## src/rtl/i2c_arb_pkg.sv

```systemverilog
`default_nettype none
// ============================================================================
// Module      : i2c_arb_pkg
// Description : Shared types and constants for the I2C core arbiter.
// Revision    : 1.0 - initial release
// ============================================================================
package i2c_arb_pkg;

  typedef enum logic [2:0] {
    IDLE      = 3'd0,
    LOAD      = 3'd1,
    STROBE    = 3'd2,
    WAIT_BUSY = 3'd3,
    WAIT_DONE = 3'd4,
    VERIFY    = 3'd5,
    RESPOND   = 3'd6,
    DRAIN     = 3'd7
  } state_e;

  localparam int C_TIMEOUT_DEFAULT = 100000;

  // MPU-6050 register map entries used by the attached clients
  localparam logic [7:0] C_MPU_SLAVE_ADDR = 8'hD0;
  localparam logic [7:0] C_MPU_REG_WAKE   = 8'h6B;
  localparam logic [7:0] C_MPU_REG_ACCEL  = 8'h3D;

endpackage
`default_nettype wire

```

## src/rtl/i2c_rr_pick.sv

```systemverilog
`default_nettype none
// ============================================================================
// Module      : i2c_rr_pick
// Description : Combinational round-robin picker, searching from last+1.
// Revision    : 1.0 - initial release
// ============================================================================
module i2c_rr_pick
  import i2c_arb_pkg::*;
#(
  parameter int NUM_REQ = 2,
  parameter int IDX_W   = $clog2(NUM_REQ)
) (
  input  logic [NUM_REQ-1:0] i_req,
  input  logic [IDX_W-1:0]   i_last_grant,
  output logic [NUM_REQ-1:0] o_grant,
  output logic [IDX_W-1:0]   o_grant_idx
);

  logic             w_found;
  logic [IDX_W-1:0] w_cand;

  always_comb begin
    o_grant     = '0;
    o_grant_idx = '0;
    w_found     = 1'b0;
    w_cand      = '0;
    for (int k = 1; k <= NUM_REQ; k++) begin
      w_cand = IDX_W'((int'(i_last_grant) + k) % NUM_REQ);
      if (!w_found && i_req[w_cand]) begin
        w_found          = 1'b1;
        o_grant_idx      = w_cand;
        o_grant[w_cand]  = 1'b1;
      end
    end
  end

endmodule
`default_nettype wire

```

## src/rtl/i2c_arbiter.sv

```systemverilog
`default_nettype none
// ============================================================================
// Module      : i2c_arbiter
// Description : Round-robin sharing of one I2C core among NUM_REQ masters.
// Revision    : 1.0 - initial release
// ============================================================================
module i2c_arbiter
  import i2c_arb_pkg::*;
#(
  parameter int NUM_REQ        = 2,
  parameter int TIMEOUT_CYCLES = C_TIMEOUT_DEFAULT
) (
  input  logic                   clk_i,
  input  logic                   reset_n_i,
  input  logic [NUM_REQ-1:0]     req_valid_i,
  input  logic [NUM_REQ-1:0]     req_rnw_i,
  input  logic [8*NUM_REQ-1:0]   req_slave_addr_i,
  input  logic [8*NUM_REQ-1:0]   req_command_byte_i,
  input  logic [8*NUM_REQ-1:0]   req_din_i,
  input  logic [8*NUM_REQ-1:0]   req_num_bytes_i,
  output logic [NUM_REQ-1:0]     req_ready_o,
  output logic [NUM_REQ-1:0]     rsp_valid_o,
  output logic [7:0]             rsp_data_o,
  output logic                   rsp_error_o,
  input  logic                   i2c_busy_i,
  input  logic                   i2c_rxak_i,
  input  logic                   i2c_arb_lost_i,
  input  logic                   i2c_write_done_i,
  input  logic                   i2c_data_out_valid_i,
  input  logic [7:0]             i2c_data_out_i,
  output logic                   i2c_write_o,
  output logic                   i2c_read_o,
  output logic [7:0]             i2c_slave_addr_o,
  output logic [7:0]             i2c_din_o,
  output logic [7:0]             i2c_command_byte_o,
  output logic [7:0]             i2c_num_bytes_o,
  output logic                   timeout_o
);

  localparam int IDX_W = $clog2(NUM_REQ);
  localparam int WD_W  = $clog2(TIMEOUT_CYCLES + 1);

  state_e             r_state;
  logic [IDX_W-1:0]   r_last_grant;
  logic [IDX_W-1:0]   r_owner;
  logic               r_rnw;
  logic [7:0]         r_slave_addr;
  logic [7:0]         r_command_byte;
  logic [7:0]         r_din;
  logic [7:0]         r_num_bytes;
  logic               r_write;
  logic               r_read;
  logic [NUM_REQ-1:0] r_req_ready;
  logic [NUM_REQ-1:0] r_rsp_valid;
  logic [7:0]         r_rsp_data;
  logic               r_rsp_error;
  logic [7:0]         r_rd_data;
  logic               r_timeout;
  logic [WD_W-1:0]    r_wd_cnt;

  logic [NUM_REQ-1:0] w_grant;
  logic [IDX_W-1:0]   w_grant_idx;
  logic [NUM_REQ-1:0] w_owner_oh;
  logic               w_wd_hit;
  logic               w_done;

  i2c_rr_pick #(
    .NUM_REQ (NUM_REQ),
    .IDX_W   (IDX_W)
  ) u_rr_pick (
    .i_req        (req_valid_i),
    .i_last_grant (r_last_grant),
    .o_grant      (w_grant),
    .o_grant_idx  (w_grant_idx)
  );

  assign w_owner_oh = {{(NUM_REQ-1){1'b0}}, 1'b1} << r_owner;
  assign w_wd_hit   = (r_wd_cnt == WD_W'(TIMEOUT_CYCLES - 1));
  assign w_done     = r_rnw ? i2c_data_out_valid_i : i2c_write_done_i;

  // Pulses default low each cycle; a grant decision registers req_ready for
  // the following (accept) cycle, in which the requester fields are captured.
  always_ff @(posedge clk_i) begin
    if (!reset_n_i) begin
      r_state        <= IDLE;
      r_last_grant   <= IDX_W'(NUM_REQ - 1);
      r_owner        <= '0;
      r_rnw          <= 1'b0;
      r_slave_addr   <= '0;
      r_command_byte <= '0;
      r_din          <= '0;
      r_num_bytes    <= '0;
      r_write        <= 1'b0;
      r_read         <= 1'b0;
      r_req_ready    <= '0;
      r_rsp_valid    <= '0;
      r_rsp_data     <= '0;
      r_rsp_error    <= 1'b0;
      r_rd_data      <= '0;
      r_timeout      <= 1'b0;
      r_wd_cnt       <= '0;
    end else begin
      r_req_ready <= '0;
      r_write     <= 1'b0;
      r_read      <= 1'b0;
      r_rsp_valid <= '0;
      r_rsp_data  <= '0;
      r_rsp_error <= 1'b0;
      r_wd_cnt    <= '0;
      case (r_state)
        IDLE: begin
          if (|r_req_ready) begin
            r_rnw          <= req_rnw_i[r_owner];
            r_slave_addr   <= req_slave_addr_i[8*r_owner +: 8];
            r_command_byte <= req_command_byte_i[8*r_owner +: 8];
            r_din          <= req_din_i[8*r_owner +: 8];
            r_num_bytes    <= req_num_bytes_i[8*r_owner +: 8];
            r_rd_data      <= '0;
            r_state        <= LOAD;
          end else if (|req_valid_i && !i2c_busy_i) begin
            r_req_ready  <= w_grant;
            r_owner      <= w_grant_idx;
            r_last_grant <= w_grant_idx;
          end
        end
        LOAD: begin
          r_write <= !r_rnw;
          r_read  <= r_rnw;
          r_state <= STROBE;
        end
        STROBE: r_state <= WAIT_BUSY;
        WAIT_BUSY: begin
          if (i2c_busy_i) begin
            r_state <= WAIT_DONE;
          end else if (w_wd_hit) begin
            r_rsp_valid <= w_owner_oh;
            r_rsp_data  <= r_rd_data;
            r_rsp_error <= 1'b1;
            r_timeout   <= 1'b1;
            r_state     <= RESPOND;
          end else begin
            r_wd_cnt <= r_wd_cnt + 1'b1;
          end
        end
        WAIT_DONE: begin
          if (w_done) begin
            if (r_rnw) r_rd_data <= i2c_data_out_i;
            r_state <= VERIFY;
          end else if (w_wd_hit) begin
            r_rsp_valid <= w_owner_oh;
            r_rsp_data  <= r_rd_data;
            r_rsp_error <= 1'b1;
            r_timeout   <= 1'b1;
            r_state     <= RESPOND;
          end else begin
            r_wd_cnt <= r_wd_cnt + 1'b1;
          end
        end
        VERIFY: begin
          // Reads expect rxak high because the master NACKs the last byte
          r_rsp_valid <= w_owner_oh;
          r_rsp_data  <= r_rd_data;
          r_rsp_error <= i2c_arb_lost_i | (r_rnw ? !i2c_rxak_i : i2c_rxak_i);
          r_state     <= RESPOND;
        end
        RESPOND: r_state <= DRAIN;
        DRAIN: begin
          if (!i2c_busy_i) begin
            r_state <= IDLE;
            if (|req_valid_i) begin
              r_req_ready  <= w_grant;
              r_owner      <= w_grant_idx;
              r_last_grant <= w_grant_idx;
            end
          end else if (w_wd_hit) begin
            r_timeout <= 1'b1;
            r_state   <= IDLE;
          end else begin
            r_wd_cnt <= r_wd_cnt + 1'b1;
          end
        end
        default: r_state <= IDLE;
      endcase
    end
  end

  assign req_ready_o        = r_req_ready;
  assign rsp_valid_o        = r_rsp_valid;
  assign rsp_data_o         = r_rsp_data;
  assign rsp_error_o        = r_rsp_error;
  assign i2c_write_o        = r_write;
  assign i2c_read_o         = r_read;
  assign i2c_slave_addr_o   = r_slave_addr;
  assign i2c_din_o          = r_din;
  assign i2c_command_byte_o = r_command_byte;
  assign i2c_num_bytes_o    = r_num_bytes;
  assign timeout_o          = r_timeout;

endmodule
`default_nettype wire

```

## config.mk

```make
export PLATFORM = asap7
export DESIGN_NAME = i2c_arbiter
export DESIGN_NICKNAME = d
export VERILOG_FILES = /design/src/rtl/i2c_arb_pkg.sv /design/src/rtl/i2c_rr_pick.sv /design/src/rtl/i2c_arbiter.sv
export SDC_FILE = /design/constraint.sdc
export NUM_CORES = 1
export LEC_CHECK = 0
export ABC_AREA = 1
export BUFFER_PORTS_ARGS = -buffer_cell BUFx2_ASAP7_75t_R
export CAP_MARGIN = 20
export CELL_PAD_IN_SITES_DETAIL_PLACEMENT = 0
export CELL_PAD_IN_SITES_GLOBAL_PLACEMENT = 1
export CORE_ASPECT_RATIO = 1.75
export CORE_UTILIZATION = 40
export CORNER = BC
export DETAILED_ROUTE_END_ITERATION = 8
export PLACE_DENSITY = 0.85
export RECOVER_POWER = 50
export SETUP_SLACK_MARGIN = 10.0
export SYNTH_ARGS = -nofsm -noshare
export SYNTH_HDL_FRONTEND = slang
export SYNTH_SLANG_ARGS = --single-unit
```

## constraint.sdc

```tcl
# times in ps, capacitances in fF
create_clock -name clk_i -period 436 [get_ports clk_i]
set_input_delay 43.6 -clock clk_i [delete_from_list [all_inputs] [get_ports clk_i]]
set_output_delay 43.6 -clock clk_i [all_outputs]
set_load 1 [all_outputs]
```

## asap7_excerpts/config.mk

```make
# Some lines of asap7/config.mk
# A value set with ?= is a default, which the design's own settings replace.
export DONT_USE_CELLS          = *x1p*_ASAP7* *xp*_ASAP7*
export DONT_USE_CELLS          += SDF* ICG*
export IO_PLACER_H             ?= M4
export IO_PLACER_V             ?= M5
export PLACE_DENSITY ?= 0.60
export MIN_ROUTING_LAYER       ?= M2
export MIN_CLK_ROUTING_LAYER   ?= M4
export MAX_ROUTING_LAYER       ?= M7
```

## asap7_excerpts/tech.lef

```lef
# Some lines of asap7/lef/asap7_tech_1x_201209.lef
LAYER M1
  TYPE ROUTING ;
  DIRECTION VERTICAL ;
  PITCH 0.036 ;
  WIDTH 0.018 ;
END M1
LAYER M2
  TYPE ROUTING ;
  DIRECTION HORIZONTAL ;
  WIDTH 0.018 ;
  PITCH 0.045 0.036 ;
END M2
LAYER M3
  TYPE ROUTING ;
  DIRECTION VERTICAL ;
  PITCH 0.036 ;
  WIDTH 0.018 ;
END M3
LAYER M4
  TYPE ROUTING ;
  DIRECTION HORIZONTAL ;
  PITCH 0.048 ;
  WIDTH 0.024 ;
END M4
LAYER M5
  TYPE ROUTING ;
  DIRECTION VERTICAL ;
  PITCH 0.048 ;
  WIDTH 0.024 ;
END M5
LAYER M6
  TYPE ROUTING ;
  DIRECTION HORIZONTAL ;
  PITCH 0.064 ;
  WIDTH 0.032 ;
END M6
LAYER M7
  TYPE ROUTING ;
  DIRECTION VERTICAL ;
  PITCH 0.064 ;
  WIDTH 0.032 ;
  TYPE ROUTING ;
  DIRECTION VERTICAL ;
END M7
# Some lines of asap7/lef/asap7sc7p5t_28_R_1x_220121a.lef
SITE asap7sc7p5t
  CLASS CORE ;
  SIZE 0.054 BY 0.270 ;
END asap7sc7p5t
```

## asap7_excerpts/setRC.tcl

```tcl
# Some lines of asap7/setRC.tcl
# kohm/um and fF/um, for estimates until the routed wires are extracted.
set_layer_rc -layer M2 -resistance 4.62311E-02 -capacitance 1.84542E-01
set_layer_rc -layer M3 -resistance 3.63251E-02 -capacitance 1.53955E-01
set_layer_rc -layer M4 -resistance 2.03083E-02 -capacitance 1.89434E-01
set_layer_rc -layer M5 -resistance 1.93005E-02 -capacitance 1.71593E-01
set_layer_rc -layer M6 -resistance 1.18619E-02 -capacitance 1.76146E-01
set_layer_rc -layer M7 -resistance 1.25311E-02 -capacitance 1.47030E-01
set_wire_rc -signal -resistance 3.23151E-02 -capacitance 1.73323E-01
set_wire_rc -clock -resistance 5.13971E-02 -capacitance 1.44549E-01
```

## asap7_excerpts/cells.lib

```liberty
/* An excerpt, not the whole library; the values are those that the flow read. It holds, for a
   selection of cell families, the type with the most total area after synthesis of run 1. It also
   covers part of the worst setup path after synthesis of run 1. Delay tables are given for some
   arcs of that path. Units and nominal conditions, the same in each file, are given once. Other
   cells, attributes and tables are omitted. */
/* asap7/lib/NLDM/asap7sc7p5t_AO_RVT_FF_nldm_211120.lib.gz */
library (asap7sc7p5t_AO_RVT_FF_nldm_211120) {
  delay_model : table_lookup;
  capacitive_load_unit (1,ff);
  leakage_power_unit : "1pW";
  time_unit : "1ps";
  voltage_unit : "1V";
  nom_temperature : 0;
  nom_voltage : 0.77;
  operating_conditions (PVT_0P77V_0C) {
    process : 1;
    temperature : 0;
    voltage : 0.77;
  }
  cell (AOI21x1_ASAP7_75t_R) {
    area : 0.11664;
    leakage_power () {
      value : 80.7926;
    }
    pin (Y) {
      direction : output;
      function : "(!A1 * !B) + (!A2 * !B)";
      max_capacitance : 23.04;
    }
    pin (A1) {
      direction : input;
      capacitance : 1.23979;
      rise_capacitance : 1.22328;
      fall_capacitance : 1.23979;
    }
    pin (A2) {
      direction : input;
      capacitance : 1.08977;
      rise_capacitance : 1.08884;
      fall_capacitance : 1.08977;
    }
    pin (B) {
      direction : input;
      capacitance : 1.24162;
      rise_capacitance : 1.24162;
      fall_capacitance : 1.23913;
    }
  }
}
/* asap7/lib/NLDM/asap7sc7p5t_OA_RVT_FF_nldm_211120.lib.gz */
library (asap7sc7p5t_OA_RVT_FF_nldm_211120) {
  cell (OA211x2_ASAP7_75t_R) {
    area : 0.11664;
    leakage_power () {
      value : 109.87;
    }
    pin (Y) {
      direction : output;
      function : "(A1 * B * C) + (A2 * B * C)";
      max_capacitance : 92.16;
    }
    pin (A1) {
      direction : input;
      capacitance : 0.541166;
      rise_capacitance : 0.536639;
      fall_capacitance : 0.541166;
    }
    pin (A2) {
      direction : input;
      capacitance : 0.570419;
      rise_capacitance : 0.570067;
      fall_capacitance : 0.570419;
    }
    pin (B) {
      direction : input;
      capacitance : 0.437017;
      rise_capacitance : 0.437017;
      fall_capacitance : 0.430291;
    }
    pin (C) {
      direction : input;
      capacitance : 0.447261;
      rise_capacitance : 0.447261;
      fall_capacitance : 0.439142;
    }
  }
}
/* asap7/lib/NLDM/asap7sc7p5t_SIMPLE_RVT_FF_nldm_211120.lib.gz */
library (asap7sc7p5t_SIMPLE_RVT_FF_nldm_250407) {
  lu_table_template (delay_template_7x7) {
    variable_1 : input_net_transition;
    variable_2 : total_output_net_capacitance;
  }
  cell (AND2x2_ASAP7_75t_R) {
    area : 0.08748;
    cell_leakage_power : 91.3895;
    leakage_power () {
      value : 91.3895;
    }
    pin (Y) {
      direction : output;
      function : "(A * B)";
      max_capacitance : 92.16;
    }
    pin (A) {
      direction : input;
      capacitance : 0.565527;
      rise_capacitance : 0.565527;
      fall_capacitance : 0.554236;
    }
    pin (B) {
      direction : input;
      capacitance : 0.577011;
      rise_capacitance : 0.576139;
      fall_capacitance : 0.577011;
    }
  }
  cell (NAND2x1_ASAP7_75t_R) {
    area : 0.08748;
    cell_leakage_power : 73.0228;
    leakage_power () {
      value : 73.0228;
    }
    pin (Y) {
      direction : output;
      function : "(!A) + (!B)";
      max_capacitance : 46.08;
    }
    pin (A) {
      direction : input;
      capacitance : 1.07898;
      rise_capacitance : 1.07898;
      fall_capacitance : 1.04531;
    }
    pin (B) {
      direction : input;
      capacitance : 1.08055;
      rise_capacitance : 1.07894;
      fall_capacitance : 1.08055;
    }
  }
  cell (NAND2x2_ASAP7_75t_R) {
    area : 0.1458;
    pin (Y) {
      direction : output;
      function : "(!A) + (!B)";
      max_capacitance : 92.16;
      timing () {
        related_pin : "B";
        timing_sense : negative_unate;
        timing_type : combinational;
        cell_fall (delay_template_7x7) {
          index_1 ("5, 10, 20, 40, 80, 160, 320");
          index_2 ("1.44, 2.88, 5.76, 11.52, 23.04, 46.08, 92.16");
          values ( \
            "5.19586, 6.74077, 9.7204, 15.5943, 27.2733, 50.5912, 97.2108", \
            "6.33679, 8.18775, 11.2237, 17.1119, 28.8092, 52.1383, 98.758", \
            "7.66387, 10.1078, 13.9841, 20.1783, 31.9038, 55.2383, 101.869", \
            "9.16517, 12.4305, 17.5801, 25.558, 38.0818, 61.4642, 108.167", \
            "10.6479, 14.888, 21.7986, 32.4248, 48.6971, 73.8867, 120.57", \
            "11.4928, 17.1735, 26.2761, 40.5253, 62.1803, 94.8745, 145.462", \
            "10.3385, 17.9382, 30.049, 48.7805, 77.8976, 121.511, 187.362" \
          );
        }
      }
    }
    pin (A) {
      direction : input;
      capacitance : 2.09909;
      rise_capacitance : 2.09909;
      fall_capacitance : 2.03619;
    }
    pin (B) {
      direction : input;
      capacitance : 2.22176;
      rise_capacitance : 2.21795;
      fall_capacitance : 2.22176;
    }
  }
}
/* asap7/lib/NLDM/asap7sc7p5t_SEQ_RVT_FF_nldm_220123.lib */
library (asap7sc7p5t_SEQ_RVT_FF_nldm_220123) {
  lu_table_template (delay_template_7x7) {
    variable_1 : input_net_transition;
    variable_2 : total_output_net_capacitance;
  }
  cell (DFFHQNx1_ASAP7_75t_R) {
    area : 0.2916;
    leakage_power () {
      value : 150.698;
    }
    pin (QN) {
      direction : output;
      function : "IQN";
      max_capacitance : 46.08;
      timing () {
        related_pin : "CLK";
        timing_sense : non_unate;
        timing_type : rising_edge;
        cell_fall (delay_template_7x7) {
          index_1 ("5, 10, 20, 40, 80, 160, 320");
          index_2 ("0.72, 1.44, 2.88, 5.76, 11.52, 23.04, 46.08");
          values ( \
            "32.221, 35.789, 41.5655, 50.4255, 65.2031, 92.4605, 145.878", \
            "33.746, 37.3171, 43.095, 51.954, 66.7169, 93.9906, 147.409", \
            "36.461, 40.0331, 45.8049, 54.6668, 69.46, 96.7046, 150.123", \
            "40.3932, 43.9543, 49.7248, 58.5865, 73.3693, 100.627, 154.045", \
            "45.564, 49.1282, 54.8955, 63.7651, 78.5317, 105.809, 159.231", \
            "52.3004, 55.8437, 61.6145, 70.4879, 85.2735, 112.537, 165.966", \
            "60.604, 64.1543, 69.9242, 78.7897, 93.5819, 120.861, 174.31" \
          );
        }
      }
    }
    pin (CLK) {
      direction : input;
      capacitance : 0.52201;
      rise_capacitance : 0.517449;
      fall_capacitance : 0.52201;
    }
    pin (D) {
      direction : input;
      capacitance : 0.62135;
      rise_capacitance : 0.62135;
      fall_capacitance : 0.619256;
    }
    ff (IQN,IQNN) {
      clocked_on : "CLK";
      next_state : "!D";
    }
  }
}
```

# The excerpt's cells in the synthesized netlist of run 1
[synth_cells_by_type]
columns = ["lib_cell", "count", "total_area_um2"]
rows = [
  ["DFFHQNx1", 79, 23.036],
  ["NAND2x1", 68, 5.949],
  ["AOI21x1", 45, 5.249],
  ["OA211x2", 33, 3.849],
  ["AND2x2", 41, 3.587],
  ["NAND2x2", 4, 0.583],
  ["types not in the excerpt (27)", 226, 21.914],
  ["all cells", 496, 64.167],
]

# Cell delays on the worst setup path before layout of run 1
# OpenSTA, ideal clock, no wires.
[synth_path_start]
kind = "reg2reg"
launch_clock_arrival_ps = 0.0
[synth_path_arcs]
columns = ["lib_cell", "pins", "edge_in_out", "input_slew_ps", "fanout", "output_load_fF", "arc_delay_ps"]
rows = [
  ["DFFHQNx1", "CLK -> QN", "rise -> fall", 0.0, 1, 2.60, 38.9],
  ["BUFx12f", "A -> Y", "fall -> fall", 23.3, 7, 8.92, 18.6],
  ["NOR2x2", "B -> Y", "fall -> rise", 8.5, 7, 6.69, 14.2],
  ["NAND3x1", "A -> Y", "rise -> fall", 23.2, 3, 3.17, 15.0],
  ["INVx2", "A -> Y", "fall -> rise", 21.9, 1, 2.04, 9.8],
  ["NOR2x2", "A -> Y", "rise -> fall", 11.6, 3, 2.85, 10.7],
  ["AOI21x1", "A2 -> Y", "fall -> rise", 13.6, 4, 4.90, 20.4],
  ["NAND2x2", "B -> Y", "rise -> fall", 35.4, 3, 5.46, 16.2],
  ["BUFx12f", "A -> Y", "fall -> fall", 21.5, 10, 23.22, 22.0],
  ["NOR2x2", "A -> Y", "fall -> rise", 15.4, 1, 0.62, 7.6],
]
[synth_capture]
arrival_time_ps = 173.3
t_required_ps = 420.7
path_slack_ps = 247.4

==> metrics.md, run 1 <==
| Metric | Value |
|---|---|
| Fin crit period | about 250 ps |
| Crit Path Class | reg -> reg |
| Status | finished clean |
| M4 Use GR | 2.20% |
| DR vias/cell | 5.93 |
| Routed wl M4 | 93 um |
| Final hold viol count | 0 |
| Worst-Skew Late Latency | 48 ps |
| Hold Path Class | in -> reg |
| Post-Syn Instances | roughly 500 |
| Reg power frac | between 30% and 40% |
| Initial DRC count | slightly below 80 |
| CTS Sinks | 79 |
| Comb power frac | roughly two fifths |
| Synth Flop Type | DFFHQNx1 |
| M3 Track Usage GR | roughly 17% |
| Wire length on M2 | 420 um |
| Nets | between 600 and 700 |
| M3 WL | 685 um |
| Top post-synthesis cells by area | DFFHQNx1 36%, NAND2x1 9.3%, AOI21x1 8.2% |
| Clock buffer depth | 2 |
| Max-Cap Viols | 0 |
| Most common cell in the synthesized netlist | DFFHQNx1 |
| Layout area overhead | 19.4% |
| Post-synth top cells | 79 x DFFHQNx1, 72 x INVx1, 68 x NAND2x1 |
| DR pass1 iterations | 3 |
| Antenna Nets Post-Route | 0 |
| Core ar. | ~160 um^2 |
| Asr flop ratio synth | 0% |
| FF-to-FF path depth | 4 |
| PortBufs | 130 |
| Clock group share of total power | a little over a fifth |
| Sequential share of the synthesized area | between 30 and 40% |
| CP Launch Type | flop |
| Clk root buf | BUFx4 |
| Global route overflow | 0 |
| Worst Setup End Kind | flop |
| Clk_skew | between 3 and 4 ps |
| Largest net degree at the start of global routing | 67 |
| Final core utilization | 48.9% |
| Busiest grt layer | M3 |
| Critical Path RT | 476 ps |
| Number of fill cells in the layout | ~840 |
| Hold_buf cts | 0 |
| Hold path cells | 3 |
| Net Sw Power | 0.355 mW |
| Worst r2r src | r_state[2] |
| Pleak | 45.8 nW |
| Final worst path period share | around 58% |
| CTS resizes | 0 |
| Final hold slack | approximately 11 ps |
| Mapped Area | about 64 um^2 |
| Worst VDD drop | between 3 and 4 mV |
| Setup TNS | 0 ps |
| Share of cells above drive strength 1 | between 40% and 50% |
| Vias | approximately 4400 |
| Pint | 0.617 mW |
| Vias in the first global route | approximately 4400 |
| R2r endpoint | i2c_num_bytes_o[0] |
| R2r setup slk | ~180 ps |
| Effective utilization at floorplan | around 41% |
| M2 Track Usage GR | 13.7% |
| Hpwl dp | 1040 um |
| WL final | around 1300 um |
| Worst Hold End | rsp_error_o |
| Sw Ratio | a little over a third |
| Post-CTS setup buffer count | 0 |
| Pwr Density | around 13000 nW/um^2 |
| RSZ-0062 raised after global routing | no |
| Synthesized flop and latch total | 79 |
| DRC viols | 0 |
| CTS tree | built |
| Yosys Warn Count | 1 |
| H-tree levels | 3 |
| Top cell type's share of synthesized area | a little over a third |
| Clk slew on worst S/H paths | 19 ps |
| Finish-stage setup viols | 0 |
| Gr usage total | under 10% |
| Synth Area per Inst | around 0.13 um^2 |
| Hold Crit Start | i2c_arb_lost_i |
| WL/cell | approximately 1.7 um |
| Worst-path maximum fanout | between 60 and 70 |
| DIE WIDTH | approximately 12 um |
| Fmax | around 4000 MHz |
| Worst-margin pin slew | 197 ps |
| Die H | between 15 and 20 um |
| Antenna fix cells | 0 |
| CP Data Arrival Time | around 290 ps |
| Die area | about 220 um^2 |
| Rel. slew slack | 38.3% |
| Post-synth top area cell | DFFHQNx1 |
| Yosys cell types | 33 |
| CTS buffer count | 9 |
| Post-Syn Nets | around 580 |
| Gpl congestion | about 0.54 |
| First-pass GRT wire length | between 2000 and 2500 um |
| Row cnt | 61 |
| Top Ports | around 130 |
| Overall Power | 0.972 mW |
| Slew Viols, Final | 0 |
critical path: stages, from the launching register on:
cell and delay, ps:
DFFHQNx1 66, AND3x1 35, INVx2 10, NOR2x2 78, OA211x2 40
power by group through the flow:
stage | combinational, mW | clock (mW) | sequential (mW)
2_1_floorplan | 0.348 | 0 | 0.379
3_3_place_gp | 0.389 | 0 | 0.389
3_5_place_dp | 0.393 | 0 | 0.390
4_1_cts | 0.394 | 0.210 | 0.378
5_1_grt | 0.410 | 0.218 | 0.378
6_report | 0.389 | 0.207 | 0.376
final cells by class:
class,instances,area (um^2),area share (%)
clock buffer,11,1.59,2.08
timing repair buffer,132,9.71,12.7
clock inverter,5,0.437,0.571
tap,122,3.56,4.64
multi-input combinational,313,34.7,45.3
sequential,79,23.0,30.1
inverter,77,3.54,4.63
logic make-up (layout without fill, tap and decap cells):
kind of cell / Yosys count / after routing / synth area share, %
AOI/OAI and AO/OA: 114 / 114 / 21.1
xor gates and xnor gates: 8 / 8 / 2.00
buffers and inverters: 104 / 225 / 9.79
DFF: 79 / 79 / 35.9
and+or+nand+nor: 191 / 191 / 31.2
worst max path at each step:
stage | from | end | slack [ps]
2_1_floorplan | r_state[0] | r_wd_cnt[15] | 247
3_3_place_gp | r_state[0] | i2c_command_byte_o[0] | 190
3_5_place_dp | reset_n_i | rsp_data_o[0] | 184
4_1_cts | r_state[0] | i2c_din_o[5] | 186
5_1_grt | r_state[0] | r_wd_cnt[10] | 175
6_report | r_state[2] | i2c_num_bytes_o[0] | 184
per-stage QoR:
step                instances  setup WS (ps)  area (um^2)
global placement          723            190         74.8
detailed placement        723            184         74.8
floorplan                 496            247         64.2
finish                    739            184         76.6
global route              739            175         76.6
CTS                       739            186         76.8
state kept, by name (all words and copies together) (netlist names):
signal and cells:
i2c_write_o 1, i2c_slave_addr_o 8, rsp_valid_o 2, i2c_din_o 8, i2c_read_o 1, r_last_grant 1
i2c_num_bytes_o 8, r_owner 1, rsp_data_o 8, r_state 3, timeout_o 1, r_rd_data 8
r_rnw 1, rsp_error_o 1, req_ready_o 2, i2c_command_byte_o 8, r_wd_cnt 17
metal layers:
metal  part of all wire, %  up-vias
M5                     6.1        0
M6                       0        0
M7                       0        -
M4                     7.3       79
M1                       -     1820
M3                      54      205
M2                      33     2277
cells in the final DEF, fill, tap and decap left out, types with 10 or more instances in the layout:
cell type / n
BUFx2: 130
DFFHQNx1: 79
INVx1: 72
NAND2x1: 69
AOI21x1: 45
AND2x2: 41
OA211x2: 33
NOR2x1: 26
OAI21x1: 19
NOR3x1: 19
NOR2x2: 10
Power figures use the tool's default switching activity.
==> inputs of run 2 (changes only) <==
==> constraint.sdc (replaced) <==
# times in ps, capacitances in fF
create_clock -name clk_i -period 250 [get_ports clk_i]
set_input_delay 25 -clock clk_i [delete_from_list [all_inputs] [get_ports clk_i]]
set_output_delay 25 -clock clk_i [all_outputs]
set_load 1 [all_outputs]
==> run 2 against run 1 <==
Compared with the run above:
- sequential power increased by 74%
- design area increased by 2.0%
- worst hold slack got worse by 7.3 ps
- critical path depth increased by 4
- routed wire length increased by 1.6%
- clock-buffer cell count decreased by 1
- sequential cell count unchanged
- critical endpoint is now r_wd_cnt[8]
- highest routed layer unchanged
==> metrics.md, run 2 (same netlist as run 1, synthesis figures left out) <==
| Metric | Value |
|---|---|
| Status | finished clean |
| Die H | 18.8 um (unchanged) |
| Layout area overhead | 21.7% |
| CTS tree | built |
| Final worst path period share | 89.4% (+32 points) |
| Design area | 78.1 um^2 (+2.0%) |
| Post-CTS setup buffer count | 0 (unchanged) |
| Worst-margin pin slew | 103 ps (-94.0 ps) |
| Most frequent cells in the layout | 140 x BUFx2, 79 x DFFHQNx1, 72 x INVx1 |
| Number of fill cells in the layout | 809 (-3.5%) |
| Antenna fix cells | 0 (unchanged) |
| Clk_skew | 3.79 ps (+0.325 ps) |
| CTS buffer count | 9 (unchanged) |
| Largest register FFs | 17 (unchanged) |
| Vias in the first global route | 4544 (+2.3%) |
| Max-Cap Viols | 0 (unchanged) |
| Finish-stage setup viols | 0 (unchanged) |
| Multi-input gate area | 34.6 um^2 (-0.21%) |
| Vias | 4494 (+2.6%) |
| DR vias/cell | 5.95 (+0.41%) |
| Gr usage total | 7.53% (+0.14 points) |
| H-tree levels | 3 (unchanged) |
| Row cnt | 61 (unchanged) |
| Largest Register | r_wd_cnt |
| Global route overflow | 0 (unchanged) |
| PortBufs | 130 (unchanged) |
| Largest net degree at the start of global routing | 38 (-43%) |
| Clk slew on worst S/H paths | 20 ps (about the same) |
| DIE WIDTH | 11.6 um (unchanged) |
| RSZ-0062 raised after global routing | no |
| Fin crit period | 224 ps (-28.4 ps) |
| M3 WL | 697 um (+1.8%) |
| Worst-path maximum fanout | 12 (-82%) |
| Rel. slew slack | 67.7% (+29 points) |
| Clk root buf | BUFx4 |
| CP Launch Type | flop |
| DR pass1 iterations | 3 (unchanged) |
| Commonest non-fill, non-tap cell in the layout | BUFx2 |
| Dpl cell area | 75.6 um^2 (+1.1%) |
| Slew Viols, Final | 0 (unchanged) |
| Final core utilization | 49.9% (+0.96 points) |
| Core ar. | 157 um^2 (unchanged) |
| WL/cell | 1.72 um (-0.59%) |
| Share of cells above drive strength 1 | 43.0% (+1.5 points) |
| Hpwl dp | 1050 um (+0.68%) |
| Initial DRC count | 32 (-58%) |
| Worst-Skew Late Latency | 49 ps (about the same) |
| Hold Path Class | in -> reg |
| Fmax | 4470 MHz (+13%) |
| Place WS | 32.3 ps (-152 ps) |
| Final hold slack | 3.66 ps (-7.25 ps) |
| CP Data Arrival Time | 259 ps (-32 ps) |
| Setup TNS | 0 ps (unchanged) |
| Worst Setup End Kind | flop |
| Post-route setup slack | 26.4 ps (-158 ps) |
| First-pass GRT wire length | 2100 um (+0.96%) |
| WL final | 1300 um (+1.6%) |
| Die area | 217 um^2 (unchanged) |
| Gpl congestion | 0.537 (about the same) |
| CTS Sinks | 79 (unchanged) |
| Pwr Density | 21500 nW/um^2 (+69%) |
| Top Ports | 131 (unchanged) |
| Effective utilization at floorplan | 41.0% (unchanged) |
| Seq. cell area | 23.0 um^2 (unchanged) |
| Pleak | 47.2 nW (+3.1%) |
| Critical Path RT | 286 ps (-190 ps) |
| Routed wl M4 | 96 um (+3.2%) |
| Antenna Nets Post-Route | 0 (unchanged) |
| DRC viols | 0 (unchanged) |
| Nets | 712 (+2.4%) |
| Clock buffer depth | 2 (unchanged) |
| Wire length on M2 | 424 um (+0.95%) |
| Crit Path Class | reg -> reg |
| Final hold viol count | 0 (unchanged) |
| Worst VDD drop | 7.08 mV (+130%) |
run 2: cell type report:
cell class / count / share of cell area (%)
clock buffer: 10 / 1.74
timing repair buffer: 149 / 14.5
inverter: 77 / 4.54
tap: 122 / 4.56
multi-input combinational: 313 / 44.4
clock inverter: 5 / 0.859
sequential: 79 / 29.5
run 2: where the power goes:
part           internal (mW)  switching, mW  leakage [nW]  total [mW]
combinational          0.291          0.393          32.8       0.684
clock                  0.154          0.184          1.50       0.338
sequential             0.609         0.0450          13.0       0.654
total                   1.05          0.621          47.2        1.68
run 2: final timing paths:
check | startpoint | endpoint | slack (ps) | depth (start not counted)
worst max-delay path | r_state[0] | r_wd_cnt[8] | 26 | 8
worst max register to register | r_state[0] | r_wd_cnt[8] | 26 | 8
worst min register to register | timeout_o | timeout_o | 37 | 1
worst min-delay path | req_valid_i[1] | req_ready_o[1] | 4 | 4
run 2: what timing repair did:
action | in CTS | in global routing
hold buffers | 10 | 0
hold endpoints to repair | 10 | 0
gates resized for setup | 0 | 0
run 2: worst max-delay path, stage by stage, from the launching register on:
cell	delay, ps
DFFHQNx1	58
NOR2x1	36
NAND3x1	20
INVx2	11
NOR2x2	12
AOI21x1	22
NAND2x2	9
BUFx6f	21
NOR3x1	13
run 2: through the flow:
stage / total power, mW / instances
2_1_floorplan: 1.27 / 496
3_3_place_gp: 1.36 / 730
3_5_place_dp: 1.37 / 730
4_1_cts: 1.70 / 755
5_1_grt: 1.74 / 755
6_report: 1.68 / 755
run 2: layer usage:
layer / vias to the layer above / global-route usage (%) / part of all wire, %
M7: - / 0 / 0
M6: 0 / 0 / 0
M5: 0 / 3.12 / 6.0
M4: 84 / 2.27 / 7.4
M3: 210 / 17.1 / 54
M2: 2345 / 13.9 / 33
M1: 1855 / - / -
==> inputs of run 3 (changes only) <==
==> constraint.sdc (replaced) <==
# times in ps, capacitances in fF
create_clock -name clk_i -period 210 [get_ports clk_i]
set_input_delay 21 -clock clk_i [delete_from_list [all_inputs] [get_ports clk_i]]
set_output_delay 21 -clock clk_i [all_outputs]
set_load 1 [all_outputs]
==> run 3 against run 2 <==
Compared with the run above:
- non-clock buffer count increased by 18
- sequential power is 20% higher
- power rose by 26%
- fmax is 14% higher
- combinational power grew 25%
- global-route usage grew 0.11 points
- critical path type unchanged
==> metrics.md, run 3 (same netlist as run 1, synthesis figures left out) <==
| Metric | Value |
|---|---|
| Hpwl dp | 1080 um (+3.5%) |
| Share of cells above drive strength 1 | 45.2% (+2.3 points) |
| Most frequent cells in the layout | 147 x BUFx2, 77 x DFFHQNx1, 73 x INVx1 |
| Pleak | 50.1 nW (+6.1%) |
| Setup TNS | 0 ps (unchanged) |
| Vias in the first global route | 4541 (-0.066%) |
| Final hold slack | 2.20 ps (-1.45 ps) |
| Slowest stage cell, crit path | DFFHQNx1 |
| Nets | 730 (+2.5%) |
| Finish-stage setup viols | 0 (unchanged) |
| CTS Sinks | 79 (unchanged) |
| Crit Path Class | reg -> reg |
| Critical path's largest stage delay | 58 ps (about the same) |
| Rel. slew slack | 78.5% (+11 points) |
| Pwr Density | 26300 nW/um^2 (+22%) |
| Worst-margin pin slew | 68.7 ps (-34.7 ps) |
| Clk_skew | 3.62 ps (-0.174 ps) |
| Clock group share of total power | 22.4% (+2.3 points) |
| Net Sw Power | 0.759 mW (+22%) |
| Critical Path RT | 250 ps (-35 ps) |
| Final hold viol count | 0 (unchanged) |
| Largest Register | r_wd_cnt |
| CTS tree | built |
| Effective utilization at floorplan | 41.0% (unchanged) |
| Gpl congestion | 0.552 (+2.8%) |
| Initial DRC count | 51 (+59%) |
| Largest net degree at the start of global routing | 38 (unchanged) |
| First-pass GRT wire length | 2140 um (+1.9%) |
| Die area | 217 um^2 (unchanged) |
| CP Buf/Inv Count | 1 (-1) |
| Vias | 4476 (-0.40%) |
| CTS buffer count | 9 (unchanged) |
| Comb power frac | 40.5% (-0.3 points) |
| Hold Path Class | in -> reg |
| Top Ports | 131 (unchanged) |
| Die H | 18.8 um (unchanged) |
| Antenna Nets Post-Route | 0 (unchanged) |
| Clock buffer depth | 2 (unchanged) |
| Fmax | 5100 MHz (+14%) |
| Max-Cap Viols | 0 (unchanged) |
| DIE WIDTH | 11.6 um (unchanged) |
| Final core utilization | 51.2% (+1.4 points) |
| CP Launch Type | flop |
| WL final | 1330 um (+2.3%) |
| CP Cell Sequence | NAND3x2 > NOR2x1 > INVx2 > NAND2x2 > OAI21x1 > NAND2x1 > NOR2x1 |
| DRC viols | 0 (unchanged) |
| DR pass1 iterations | 4 (+1) |
| Clk slew on worst S/H paths | 20 ps (about the same) |
| H-tree levels | 3 (unchanged) |
| Commonest non-fill, non-tap cell in the layout | BUFx2 |
| PortBufs | 130 (unchanged) |
| DR vias/cell | 5.78 (-2.8%) |
| Critical path's top delay family | simple AND/OR/NAND/NOR gates |
| Antenna fix cells | 0 (unchanged) |
| Worst VDD drop | 7.49 mV (+5.8%) |
| Global route overflow | 0 (unchanged) |
| WL/cell | 1.71 um (-0.20%) |
| Gr usage total | 7.64% (+0.11 points) |
| Largest register FFs | 17 (unchanged) |
| Worst-Skew Late Latency | 49 ps (about the same) |
| RSZ-0062 raised after global routing | yes |
| Core ar. | 157 um^2 (unchanged) |
| Final worst path period share | 93.3% (+3.9 points) |
| Pint | 1.35 mW (+28%) |
| Slew Viols, Final | 0 (unchanged) |
| Reg power frac | 37.1% (-1.9 points) |
| Clk root buf | BUFx4 |
| Cell mode on critical path | NOR2x1 |
| Fin crit period | 196 ps (-27.5 ps) |
| CP Data Arrival Time | 236 ps (-23 ps) |
| Row cnt | 61 (unchanged) |
| Sw Ratio | 36.0% (-1.0 points) |
| Layout area overhead | 25.0% |
| Status | finished clean |
| Worst Setup End Kind | flop |
| Worst-path maximum fanout | 16 (+4) |
[run 3: final cells by class]
class / instances / area, um^2
fillers: 808 / 76.3
flip-flops and latches: 79 / 23.1
multi-input cells: 313 / 34.9
clock inverters: 4 / 0.379
inverters: 77 / 3.53
clock buffers: 12 / 1.87
repair buffers: 167 / 12.9
well taps: 122 / 3.56
[run 3: worst paths after layout]
check                    startpoint            to  slack, ps  cells after the start
hold / removal    i2c_data_out_i[2]  r_rd_data[2]          2                      4
hold reg to reg           timeout_o     timeout_o         37                      1
setup / recovery         r_state[0]  r_rd_data[5]         14                      7
setup reg to reg         r_state[0]  r_rd_data[5]         14                      7
[run 3: timing repair]
action                                 4_1_cts  5_1_grt
hold buffers                                13        0
endpoints found under the hold margin       13        0
pin swaps                                    0        1
resized for setup                            1        3
setup buffers                                2        2
setup endpoints to repair                   10       18
[run 3: power by group through the flow]
stage / registers [mW] / clock network (mW) / logic (mW)
after floorplan: 0.786 / 0 / 0.722
after global placement: 0.805 / 0 / 0.817
after detailed placement: 0.806 / 0 / 0.827
after CTS: 0.783 / 0.476 / 0.866
after global routing: 0.787 / 0.493 / 0.895
final: 0.782 / 0.472 / 0.853
[run 3: metrics by stage]
| stage | setup slack, ps | std cells | instance area, um^2 | power, mW |
|---|---|---|---|---|
| 2_1_floorplan | 21.4 | 496 | 64.2 | 1.51 |
| 3_3_place_gp | 7.17 | 741 | 76.6 | 1.62 |
| 3_5_place_dp | 3.27 | 741 | 76.6 | 1.63 |
| 4_1_cts | 13.1 | 772 | 80.1 | 2.13 |
| 5_1_grt | 8.35 | 774 | 80.2 | 2.18 |
| 6_report | 14.0 | 774 | 80.2 | 2.11 |
[run 3: worst reg2reg max path, stage by stage, from the launching register on]
cell      delay [ps]
DFFHQNx1          58
NAND3x2           31
NOR2x1            23
INVx2             13
NAND2x2           24
OAI21x1           22
NAND2x1            9
NOR2x1             8
[run 3: per-layer routing]
layer	wire length [um]	GRT usage, %	vias to the layer above	part of all wire, %
M7	0	0	-	0
M6	0	0	2	0
M5	88	3.56	2	6.6
M4	94	2.00	84	7.1
M3	709	17.4	227	53
M2	433	14.0	2271	33
M1	-	-	1890	-
